### src/rtl/tdm_demux4.sv
// ----------------------------------------------------------------------------
// tdm_demux4 : reassembles 4-beat TDM frames (sof marks slot 0) into one word
// Rev 1.0
// ----------------------------------------------------------------------------
`default_nettype none

module tdm_demux4 #(
  parameter int W = 1
) (
  input  logic           clk,
  input  logic           rst,
  input  logic [W-1:0]   din,
  input  logic           din_valid,
  input  logic           sof,
  output logic [4*W-1:0] o,
  output logic           o_valid,
  output logic [1:0]     s,
  output logic           err
);

  typedef enum logic [0:0] {
    IDLE    = 1'b0,
    COLLECT = 1'b1
  } state_t;

  state_t         state_q, state_d;
  logic [1:0]     s_q, s_d;
  logic [4*W-1:0] asm_q, asm_d;
  logic [4*W-1:0] o_q, o_d;
  logic           o_valid_q, o_valid_d;
  logic           err_q, err_d;

  always_ff @(posedge clk) begin
    if (rst) begin
      state_q   <= IDLE;
      s_q       <= 2'd0;
      asm_q     <= '0;
      o_q       <= '0;
      o_valid_q <= 1'b0;
      err_q     <= 1'b0;
    end else begin
      state_q   <= state_d;
      s_q       <= s_d;
      asm_q     <= asm_d;
      o_q       <= o_d;
      o_valid_q <= o_valid_d;
      err_q     <= err_d;
    end
  end

  always_comb begin
    state_d   = state_q;
    s_d       = s_q;
    asm_d     = asm_q;
    o_d       = o_q;
    o_valid_d = 1'b0;
    err_d     = 1'b0;
    if (din_valid) begin
      case (state_q)
        IDLE: begin
          // Beats without sof are stray data outside any frame: drop silently.
          if (sof) begin
            asm_d[W-1:0] = din;
            s_d          = 2'd1;
            state_d      = COLLECT;
          end
        end
        COLLECT: begin
          if (sof) begin
            err_d        = 1'b1;
            asm_d[W-1:0] = din;
            s_d          = 2'd1;
          end else begin
            for (int k = 1; k < 4; k++) begin
              if (s_q == 2'(k)) asm_d[k*W +: W] = din;
            end
            if (s_q == 2'd3) begin
              o_d       = {din, asm_q[3*W-1:0]};
              o_valid_d = 1'b1;
              s_d       = 2'd0;
              state_d   = IDLE;
            end else begin
              s_d = s_q + 2'd1;
            end
          end
        end
        default: state_d = IDLE;
      endcase
    end
  end

  assign o       = o_q;
  assign o_valid = o_valid_q;
  assign s       = s_q;
  assign err     = err_q;

endmodule

`default_nettype wire

### config.mk
export PLATFORM = ihp-sg13g2
export DESIGN_NAME = tdm_demux4
export DESIGN_NICKNAME = d
export VERILOG_FILES = /design/src/rtl/tdm_demux4.sv
export SDC_FILE = /design/constraint.sdc
export NUM_CORES = 1
export LEC_CHECK = 0
export BUFFER_PORTS_ARGS = -buffer_cell sg13g2_buf_2
export CELL_PAD_IN_SITES_DETAIL_PLACEMENT = 0
export CELL_PAD_IN_SITES_GLOBAL_PLACEMENT = 1
export CORE_AREA = 20 20 83 86
export DETAILED_ROUTE_END_ITERATION = 7
export DIE_AREA = 0 0 103 106
export GPL_ROUTABILITY_DRIVEN = 0
export PLACE_DENSITY_LB_ADDON = 0.1
export SLEW_MARGIN = 15
export SYNTH_ARGS = -nofsm -noshare
export SYNTH_HDL_FRONTEND = slang
export SYNTH_SLANG_ARGS = --single-unit
### constraint.sdc
create_clock -name clk -period 2.6 [get_ports clk]
set_clock_uncertainty 0.15 [all_clocks]
set_input_delay 0 -clock clk [delete_from_list [all_inputs] [get_ports clk]]
set_output_delay 0 -clock clk [all_outputs]
set_load 0.01 [all_outputs]
==> run summary, run 1 <==
sequential group share of total power: 0.757
CTS Buffer Depth: 2
Post-DP HPWL: 1390 µm
Pleak: 0.155 µW
maximum number of pins on one net before global-route repair: 8
least setup slack across all paths after layout: 1.49 ns
count of different cell masters after synthesis: 18
clock root buffer: buf_2
proportion of layout cells with a drive suffix above 1: 0.202
Max Clk Rate: 0.898 GHz
clock-pin transition on the worst setup and hold timing paths: 0.07 ns
min Tclk post-route: 1.11 ns
depth of the most critical reg-to-reg path: 4
Rel. slew slack: 0.938
Std-Cell Core Area: 3770 µm²
routed length on Metal4: 0 µm
slew at the pin closest to its max-slew limit: 0.156 ns
Placement Rows: 16
IO Port Bufs: 12
remaining routing DRC violations: 0
most prevalent standard cell on the critical path: dlygate4sd3_1
worst flop-to-flop path startpoint: s[1]
# H-tree levels: 1
setup slack at placement: 1.56 ns
final-layout setup total negative slack: 0 ns
TritonCTS clock tree: done
number of max-fanout violations in the final report: 0
data arrival at the endpoint of the critical path: 1.02 ns
final count of negative-setup-slack endpoints: 0
P per Cell Area: 251 nW/µm²
synthesized instance count: 51
net load switching power: 48.6 µW
clock latency on the worst-skew pair: 0.17 ns
startpoint of the lowest-slack hold path: asm_q[0]
hold bufs inserted after CTS: 7
Reg area: 588 µm²
worst-path fanout max: 7
number of tapcells: 0
total routing resource utilization after global routing: 0.0259
number of endpoints with negative hold slack in the final report: 0
number of register bits inferred by synthesis: 12
Vias per Instance: 5.02
Worst Hold End: asm_q[0]
sum of routed wire length over all layers: 1710 µm
Buf/Inv on CP: 3
Critical Path RT: 2.51 ns
sequential share of the synthesized area: 0.579
internal power contribution: 285 µW
Switching Share: 0.145
Syn. warnings: 1
layout overhead on the synthesized area: 30.9%
ports placed on the boundary: 13
leading area contributor after synthesis: dfrbpq_1
CTS buffer count: 3
routed wirelength normalized by instance count: 20.4 µm
count of nets after finishing: 91
floorplan die area: 10900 µm²
final cycle utilization of the critical path: 0.428
depth of the worst hold-timing path: 2
number of max-slew violations in the final report: 0
Post-Syn Area: 1020 µm²
category of cells accounting for the largest share of critical-path delay: buffers and inverters
die outline width: 103 µm
aggregate global routing overflow: 0
layout filler cell count: 264
share of power burned in combinational logic: 0.063
Critical Path End Type: flop
overall via count from detail_route: 422
Metal3 routed wirelength: 848 µm
Synth top area share: 0.579
mean instance size in the synthesized netlist: 19.9 µm²
relative contribution of the clock network to total power: 0.180
cell type of the slowest stage on the worst timing path: dlygate4sd3_1
iteration count of the initial detailed-routing pass: 4
die height: 106 µm
stage delay of the slowest cell on the critical path: 0.38 ns
number of global-route vias before repair: 499
Resize count post-CTS: 0
unrepaired setup endpoints after global routing: no
wire length on Metal2: 864 µm
violation count after the first detailed-routing iteration: 34
initial antenna violation count: 0
# diodes: 0
register-to-register setup slack: 1.51 ns
global-route wire length before repair: 3040 µm
CP startpoint kind: primary input
maximum VDD drop: 0.00111 V
type of the worst min-delay path: flop to flop
initial standard-cell utilization of the core: 0.269
Crit Reg-Reg Endpoint: state_q
cell types occupying the most area after synthesis: dfrbpq_1 58%, mux2_1 11%, nor2b_1 8.0%
post-CTS setup buffers: 0
run status: finished clean
category of the most critical setup path: primary input to flop
max-cap violation count: 0
antenna viol nets, final: 0
area occupied by multi-input gates: 379 µm²
# clock sinks: 12
critical path cell sequence: dlygate4sd3_1 -> buf_2 -> nand3_1 -> nand2_1 -> a21oi_1 -> dlygate4sd3_1
-- per-stage QoR --
stage | std cells | instance area [µm²] | utilization | total power (µW) | hold WS [ns]
finish | 84 | 1330 | 0.352 | 334 | 0.155
global route | 84 | 1330 | 0.352 | 350 | 0.188
CTS | 84 | 1330 | 0.352 | 339 | 0.163
detailed placement | 74 | 1190 | 0.315 | 273 | 0.0224
global placement | 74 | 1190 | 0.315 | 274 | 0.0237
floorplan | 62 | 1100 | - | 266 | -0.0617
-- power groups by stage --
| stage | clock, µW | sequential, µW | combinational (µW) |
|---|---|---|---|
| floorplan | 0 | 258 | 8.18 |
| global placement | 0 | 258 | 15.8 |
| detailed placement | 0 | 258 | 15.3 |
| CTS | 65.4 | 252 | 21.1 |
| global route | 74.2 | 252 | 23.8 |
| finish | 60.0 | 253 | 21.2 |
-- cell usage in the layout, fill, tap and decap left out, drive strengths merged, types with 2 or more instances in the layout --
cell type	synthesis	final
tiehi	1	12
nor2b	10	10
nand2	4	4
a21oi	3	3
dfrbpq	12	12
nand3	4	4
inv	2	2
buf	2	17
mux2	6	6
dlygate4sd3	0	7
-- cell usage after synthesis (all sizes together) --
library cell / count
inv: 2
a21oi: 3
and4: 1
tiehi: 1
nand3: 4
a221oi: 1
nor2b: 10
dfrbpq: 12
nand3b: 1
o21ai: 1
and3: 1
mux2: 6
nand2: 4
and2: 1
buf: 2
nor3: 1
-- routing by layer --
layer   global-route usage  share of wire
Metal2              0.0634           0.50
Metal3              0.0431           0.50
Metal4                   0              0
Metal5                   0              0
-- cells by family after synthesis --
family | synth area share
compound gates | 0.0500
buf+inv | 0.0411
other cells | 0.00714
flops | 0.579
mux | 0.107
simple gates | 0.216
-- sequential cells by signal (all words and copies together), names as in the netlist --
| signal | flops |
|---|---|
| o_valid | 1 |
| state_q | 1 |
| err | 1 |
| o | 4 |
| asm_q | 3 |
| s | 2 |
-- layout make-up --
cell class	instances	area share
sequential	12	0.442
multi-input combinational	34	0.285
timing repair buffer	21	0.179
tie	12	0.0655
clock buffer	3	0.0205
inverter	2	0.00819
-- worst max-delay path by stage --
stage / endpoint / start / slack (ns) / depth (start not counted)
after global placement: o[0] / s[0] / 1.59 / 3
after CTS: state_q / din_valid / 1.50 / 6
after detailed placement: o[0] / s[0] / 1.56 / 3
after global routing: state_q / s[1] / 1.44 / 4
after floorplan: o[3] / s[0] / 1.61 / 4
final: state_q / din_valid / 1.49 / 6
-- tightest hold or removal path, stage by stage (launching register included) --
cell and delay, ns:
dfrbpq_1 0.19, nand2_1 0.03, a21oi_1 0.05
(Power assumes the default switching activity.)
==> run 2, diff against run 1 <==
==> constraint.sdc (replaced) <==
create_clock -name clk -period 1.08 [get_ports clk]
set_clock_uncertainty 0.15 [all_clocks]
set_input_delay 0 -clock clk [delete_from_list [all_inputs] [get_ports clk]]
set_output_delay 0 -clock clk [all_outputs]
set_load 0.01 [all_outputs]
==> run 2 against run 1 <==
  * Critical path depth down 1
  * Combinational power grew 150%
  * Sequential cell count unchanged
  * Via count is 0.47% higher
  * Worst hold slack improved by 0.0047 ns
  * Clock power is 140% higher
  * Utilization fell by 0.24 points
  * Sequential share of layout area increased by 0.30 points
  * Non-clock buffer count did not move
  * Global-route usage is 0.26 points lower
  * Cell area shrank 0.68%
  * Worst setup slack got worse by 1.5 ns
  * Critical endpoint is now o[0]
==> run summary, run 2 (synthesis results as in run 1) <==
violation count after the first detailed-routing iteration: 32 (was 34)
CP startpoint kind: primary input (unchanged)
number of endpoints with negative hold slack in the final report: 0 (unchanged)
final cycle utilization of the critical path: 0.976
CTS buffer count: 3 (unchanged)
Critical Path End Type: flop (unchanged)
most common cell after layout, fill and taps aside: buf_2 (unchanged)
Critical Path RT: 0.98 ns (was 2.51 ns)
TritonCTS clock tree: done (unchanged)
initial standard-cell utilization of the core: 0.269 (unchanged)
clock latency on the worst-skew pair: 0.17 ns (about the same)
# H-tree levels: 1 (unchanged)
antenna viol nets, final: 0 (unchanged)
sum of routed wire length over all layers: 1650 µm (was 1710 µm)
number of global-route vias before repair: 477 (was 499)
remaining routing DRC violations: 0 (unchanged)
most used cells in the layout excluding fill and tap cells: 15 x buf_2, 12 x dfrbpq_1, 12 x tiehi, 9 x nor2b_1 (was 15 x buf_2, 12 x dfrbpq_1, 12 x tiehi, 9 x nor2b_1, 7 x dlygate4sd3_1)
Vias per Instance: 5.05 (was 5.02)
worst-path fanout max: 5 (was 7)
proportion of layout cells with a drive suffix above 1: 0.214 (was 0.202)
Std-Cell Core Area: 3770 µm² (unchanged)
global route hottest layer: Metal2 (unchanged)
IO Port Bufs: 12 (unchanged)
clock root buffer: buf_2 (unchanged)
number of max-slew violations in the final report: 0 (unchanged)
max-cap violation count: 0 (unchanged)
layout overhead on the synthesized area: 30.0% (was 30.9%)
min Tclk post-route: 1.05 ns
number of tapcells: 0 (unchanged)
maximum VDD drop: 0.00284 V (was 0.00111 V)
# diodes: 0 (unchanged)
number of cells in the design after placement: 75 (was 74)
clock-pin transition on the worst setup and hold timing paths: 0.06 ns (was 0.07 ns)
unrepaired setup endpoints after global routing: no (unchanged)
final-layout setup total negative slack: 0 ns (unchanged)
run status: finished clean (unchanged)
Metal2 routing resource usage after global routing: 0.0547 (was 0.0634)
Final Hold Slack: 0.159 ns (was 0.155 ns)
total chip power: 804 µW (was 334 µW)
global-route wire length before repair: 2690 µm (was 3040 µm)
final count of negative-setup-slack endpoints: 0 (unchanged)
number of max-fanout violations in the final report: 0 (unchanged)
CTS Buffer Depth: 2 (unchanged)
final non-filler cell total: 84 (unchanged)
Rel. slew slack: 0.947 (was 0.938)
aggregate global routing overflow: 0 (unchanged)
count of nets after finishing: 91 (unchanged)
initial antenna violation count: 0 (unchanged)
global routing usage on Metal3: 0.0405 (was 0.0431)
floorplan die area: 10900 µm² (unchanged)
P per Cell Area: 608 nW/µm² (was 251 nW/µm²)
routed wirelength normalized by instance count: 19.6 µm (was 20.4 µm)
post-CTS setup buffers: 0 (unchanged)
layout filler cell count: 250 (was 264)
Post-DP HPWL: 1310 µm (was 1390 µm)
Pleak: 0.158 µW (was 0.155 µW)
number of flip-flops under the largest register name: 4 (unchanged)
# clock sinks: 12 (unchanged)
slew at the pin closest to its max-slew limit: 0.132 ns (was 0.156 ns)
Metal4 capacity usage during global routing: 0 (unchanged)
data arrival at the endpoint of the critical path: 0.96 ns (was 1.02 ns)
category of the most critical setup path: primary input to flop (unchanged)
die outline width: 103 µm (unchanged)
total routing resource utilization after global routing: 0.0233 (was 0.0259)
overall via count from detail_route: 424 (was 422)
ports placed on the boundary: 13 (unchanged)
least setup slack across all paths after layout: 0.0256 ns (was 1.49 ns)
die height: 106 µm (unchanged)
maximum number of pins on one net before global-route repair: 9 (was 8)
iteration count of the initial detailed-routing pass: 4 (unchanged)
Placement Rows: 16 (unchanged)
Max Clk Rate: 0.948 GHz
setup slack at placement: 0.0814 ns (was 1.56 ns)
type of the worst min-delay path: flop to flop (unchanged)
[run 2: area by class of cell]
cell class / instances / area (µm²) / share of cell area
inverters: 2 / 10.9 / 0.00824
flip-flops and latches: 12 / 588 / 0.445
repair buffers: 21 / 229 / 0.173
multi-input cells: 34 / 379 / 0.287
clock buffers: 3 / 27.2 / 0.0206
tie cells: 12 / 87.1 / 0.0659
[run 2: final timing paths]
kind / slack, ns / start / cells past startpoint / endpoint
worst max-delay path: 0.03 / sof / 5 / o[0]
worst min-delay path: 0.16 / asm_q[0] / 2 / asm_q[0]
worst max register to register: 0.08 / state_q / 3 / o[0]
worst min register to register: 0.16 / asm_q[0] / 2 / asm_q[0]
[run 2: metal layers]
| layer | vias up | wire, µm |
|---|---|---|
| Metal1 | 238 | - |
| Metal2 | 181 | 813 |
| Metal3 | 5 | 820 |
| Metal4 | 0 | 13 |
| Metal5 | - | 0 |
[run 2: stage by stage]
| stage | cell area [µm²] | util |
|---|---|---|
| after floorplan | 1100 | - |
| after detailed placement | 1200 | 0.317 |
| after global routing | 1320 | 0.350 |
| after CTS | 1320 | 0.350 |
| after global placement | 1200 | 0.317 |
| final | 1320 | 0.350 |
[run 2: report_power, final]
part	internal [µW]	total (µW)	switching (µW)
logic	26.5	52.3	25.8
clock network	55.7	144	87.8
registers	605	608	3.01
[run 2: timing repair]
action,in CTS,in global routing
endpoints found under the hold margin,12,0
hold buffers,6,0
gates resized for setup,0,1
setup endpoints to repair,0,4
[run 2: critical path, cell delays in order]
cell	delay [ns]
buf_2	0.06
dlygate4sd3_1	0.43
nor2b_2	0.09
and3_2	0.21
mux2_1	0.18
==> run 3, diff against run 2 <==
==> constraint.sdc (replaced) <==
create_clock -name clk -period 0.9 [get_ports clk]
set_clock_uncertainty 0.15 [all_clocks]
set_input_delay 0 -clock clk [delete_from_list [all_inputs] [get_ports clk]]
set_output_delay 0 -clock clk [all_outputs]
set_load 0.01 [all_outputs]
==> run 3 against run 2 <==
  * The flow now finishes with violations (negative setup slack)
  * Clock power rose by 30%
  * Combinational power grew 31%
  * Sequential power grew 20%
  * Cell count up 4.8%
  * Cell area is 2.3% higher
  * Via count increased by 3.8%
  * Non-clock buffer count increased by 3
  * Sequential cell count unchanged
  * Highest routed layer unchanged
  * First-iteration DRC count grew 69%
  * Critical path type is now flop to flop
  * Global-route usage up 0.22 points
==> run summary, run 3 (synthesis results as in run 1) <==
die height: 106 µm (unchanged)
worst setup path startpoint: state_q (was sof)
final count of negative-setup-slack endpoints: 5 (was 0)
CP startpoint kind: flop (was primary input)
worst-path fanout max: 3 (was 5)
clock latency on the worst-skew pair: 0.17 ns (about the same)
Metal4 capacity usage during global routing: 0 (unchanged)
slew at the pin closest to its max-slew limit: 0.159 ns (was 0.132 ns)
# clock sinks: 12 (unchanged)
Std-Cell Core Area: 3770 µm² (unchanged)
worst flop-to-flop path startpoint: state_q (unchanged)
Critical Path End Type: flop (unchanged)
Rel. slew slack: 0.936 (was 0.947)
Critical Path RT: 0.81 ns (was 0.98 ns)
share of power burned in combinational logic: 0.069 (was 0.065)
number of max-fanout violations in the final report: 0 (unchanged)
number of max-slew violations in the final report: 0 (unchanged)
Metal2 routing resource usage after global routing: 0.0598 (was 0.0547)
remaining routing DRC violations: 0 (unchanged)
ports placed on the boundary: 13 (unchanged)
clock root buffer: buf_2 (unchanged)
antenna viol nets, final: 0 (unchanged)
global route hottest layer: Metal2 (unchanged)
Post-DP HPWL: 1370 µm (was 1310 µm)
clock-pin transition on the worst setup and hold timing paths: 0.07 ns (was 0.06 ns)
proportion of layout cells with a drive suffix above 1: 0.261 (was 0.214)
violation count after the first detailed-routing iteration: 54 (was 32)
min Tclk post-route: 0.943 ns
relative contribution of the clock network to total power: 0.190 (was 0.179)
Max Clk Rate: 1.06 GHz
IO Port Bufs: 12 (unchanged)
startpoint of the lowest-slack hold path: sof (was asm_q[0])
number of tapcells: 0 (unchanged)
Pleak: 0.154 µW (was 0.158 µW)
unrepaired setup endpoints after global routing: yes (was no)
initial standard-cell utilization of the core: 0.269 (unchanged)
Crit Reg-Reg Endpoint: asm_q[1] (was o[0])
depth of the most critical reg-to-reg path: 4 (was 3)
most common cell after layout, fill and taps aside: buf_2 (unchanged)
number of global-route vias before repair: 499 (was 477)
internal power contribution: 839 µW (was 687 µW)
# H-tree levels: 1 (unchanged)
layout filler cell count: 261 (was 250)
register-to-register setup slack: -0.04 ns (was 0.08 ns)
sequential group share of total power: 0.740 (was 0.756)
least setup slack across all paths after layout: -0.0431 ns (was 0.0256 ns)
Final Hold Slack: 0.00369 ns (was 0.159 ns)
Worst Hold End: s[0] (was asm_q[0])
# diodes: 0 (unchanged)
count of nets after finishing: 94 (was 91)
sum of routed wire length over all layers: 1750 µm (was 1650 µm)
net load switching power: 145 µW (was 117 µW)
P per Cell Area: 728 nW/µm² (was 608 nW/µm²)
TritonCTS clock tree: done (unchanged)
setup slack at placement: -0.0445 ns (was 0.0814 ns)
most used cells in the layout excluding fill and tap cells: 17 x buf_2, 12 x tiehi, 11 x dfrbpq_1, 9 x nor2b_1 (was 15 x buf_2, 12 x dfrbpq_1, 12 x tiehi, 9 x nor2b_1)
Switching Share: 0.148 (was 0.145)
number of flip-flops under the largest register name: 4 (unchanged)
Vias per Instance: 5.00 (was 5.05)
total routing resource utilization after global routing: 0.0255 (was 0.0233)
depth of the worst hold-timing path: 4 (was 2)
global routing usage on Metal3: 0.0444 (was 0.0405)
CTS buffer count: 3 (unchanged)
run status: complete, but fails checks (was finished clean)
Placement Rows: 16 (unchanged)
number of endpoints with negative hold slack in the final report: 0 (unchanged)
maximum number of pins on one net before global-route repair: 8 (was 9)
type of the worst min-delay path: primary input to flop (was flop to flop)
data arrival at the endpoint of the critical path: 0.85 ns (was 0.96 ns)
CTS Buffer Depth: 2 (unchanged)
floorplan die area: 10900 µm² (unchanged)
violated checks: negative setup slack
die outline width: 103 µm (unchanged)
initial antenna violation count: 0 (unchanged)
aggregate global routing overflow: 0 (unchanged)
iteration count of the initial detailed-routing pass: 2 (was 4)
maximum VDD drop: 0.00348 V (was 0.00284 V)
routed wirelength normalized by instance count: 19.9 µm (was 19.6 µm)
layout overhead on the synthesized area: 33.0% (was 30.0%)
max-cap violation count: 0 (unchanged)
final cycle utilization of the critical path: 1.05
category of the most critical setup path: flop to flop (was primary input to flop)
overall via count from detail_route: 440 (was 424)
global-route wire length before repair: 2910 µm (was 2690 µm)
run 3: through the flow:
| stage | power [µW] | cell area, µm² | utilization | TNS, ns | std cells |
|---|---|---|---|---|---|
| floorplan | 770 | 1100 | - | -0.194 | 62 |
| global placement | 798 | 1230 | 0.327 | -0.235 | 80 |
| detailed placement | 796 | 1230 | 0.327 | -0.184 | 80 |
| CTS | 997 | 1350 | 0.358 | -0.190 | 89 |
| global route | 1030 | 1350 | 0.358 | -0.413 | 88 |
| finish | 984 | 1350 | 0.358 | -0.174 | 88 |
run 3: what timing repair did:
| action | 4_1_cts | 5_1_grt |
|---|---|---|
| gates resized for setup | 2 | 3 |
| hold endpoints to repair | 11 | 0 |
| pin swaps | 2 | 2 |
| endpoints found under the setup margin | 7 | 10 |
| setup buffers | 0 | 0 |
| hold buffers | 5 | 0 |
run 3: critical path, stage by stage (launching register included):
cell and delay, ns:
dfrbpq_1 0.20, and2_2 0.11, buf_2 0.08, nand3b_1 0.13, mux2_1 0.16
run 3: routing by layer:
layer / wire (µm) / up-vias / share of wire
Metal4: 3 / 0 / 0.0017
Metal5: 0 / - / 0
Metal1: - / 245 / -
Metal3: 873 / 2 / 0.50
Metal2: 872 / 193 / 0.50
run 3: how the worst max path moves through the flow:
stage	endpoint	slack (ns)	cells after the start
after floorplan	o[3]	-0.05	4
after global placement	o[1]	-0.05	3
after detailed placement	o[2]	-0.04	3
after CTS	o[0]	-0.04	3
after global routing	o[0]	-0.08	3
final	asm_q[1]	-0.04	4
run 3: power groups by stage:
stage          clock network, µW  logic (µW)  registers (µW)
3_3_place_gp                   0        54.5             743
5_1_grt                      223        76.3             725
4_1_cts                      203        66.7             727
2_1_floorplan                  0        23.7             746
3_5_place_dp                   0        53.1             743
6_report                     187        68.4             729
run 3: final cells by class:
type / instances / area [µm²] / area share
clock buffer: 4 / 34.5 / 0.0255
inverter: 2 / 12.7 / 0.00940
multi-input combinational: 34 / 383 / 0.283
sequential: 12 / 590 / 0.436
tie: 12 / 87.1 / 0.0644
timing repair buffer: 24 / 245 / 0.181
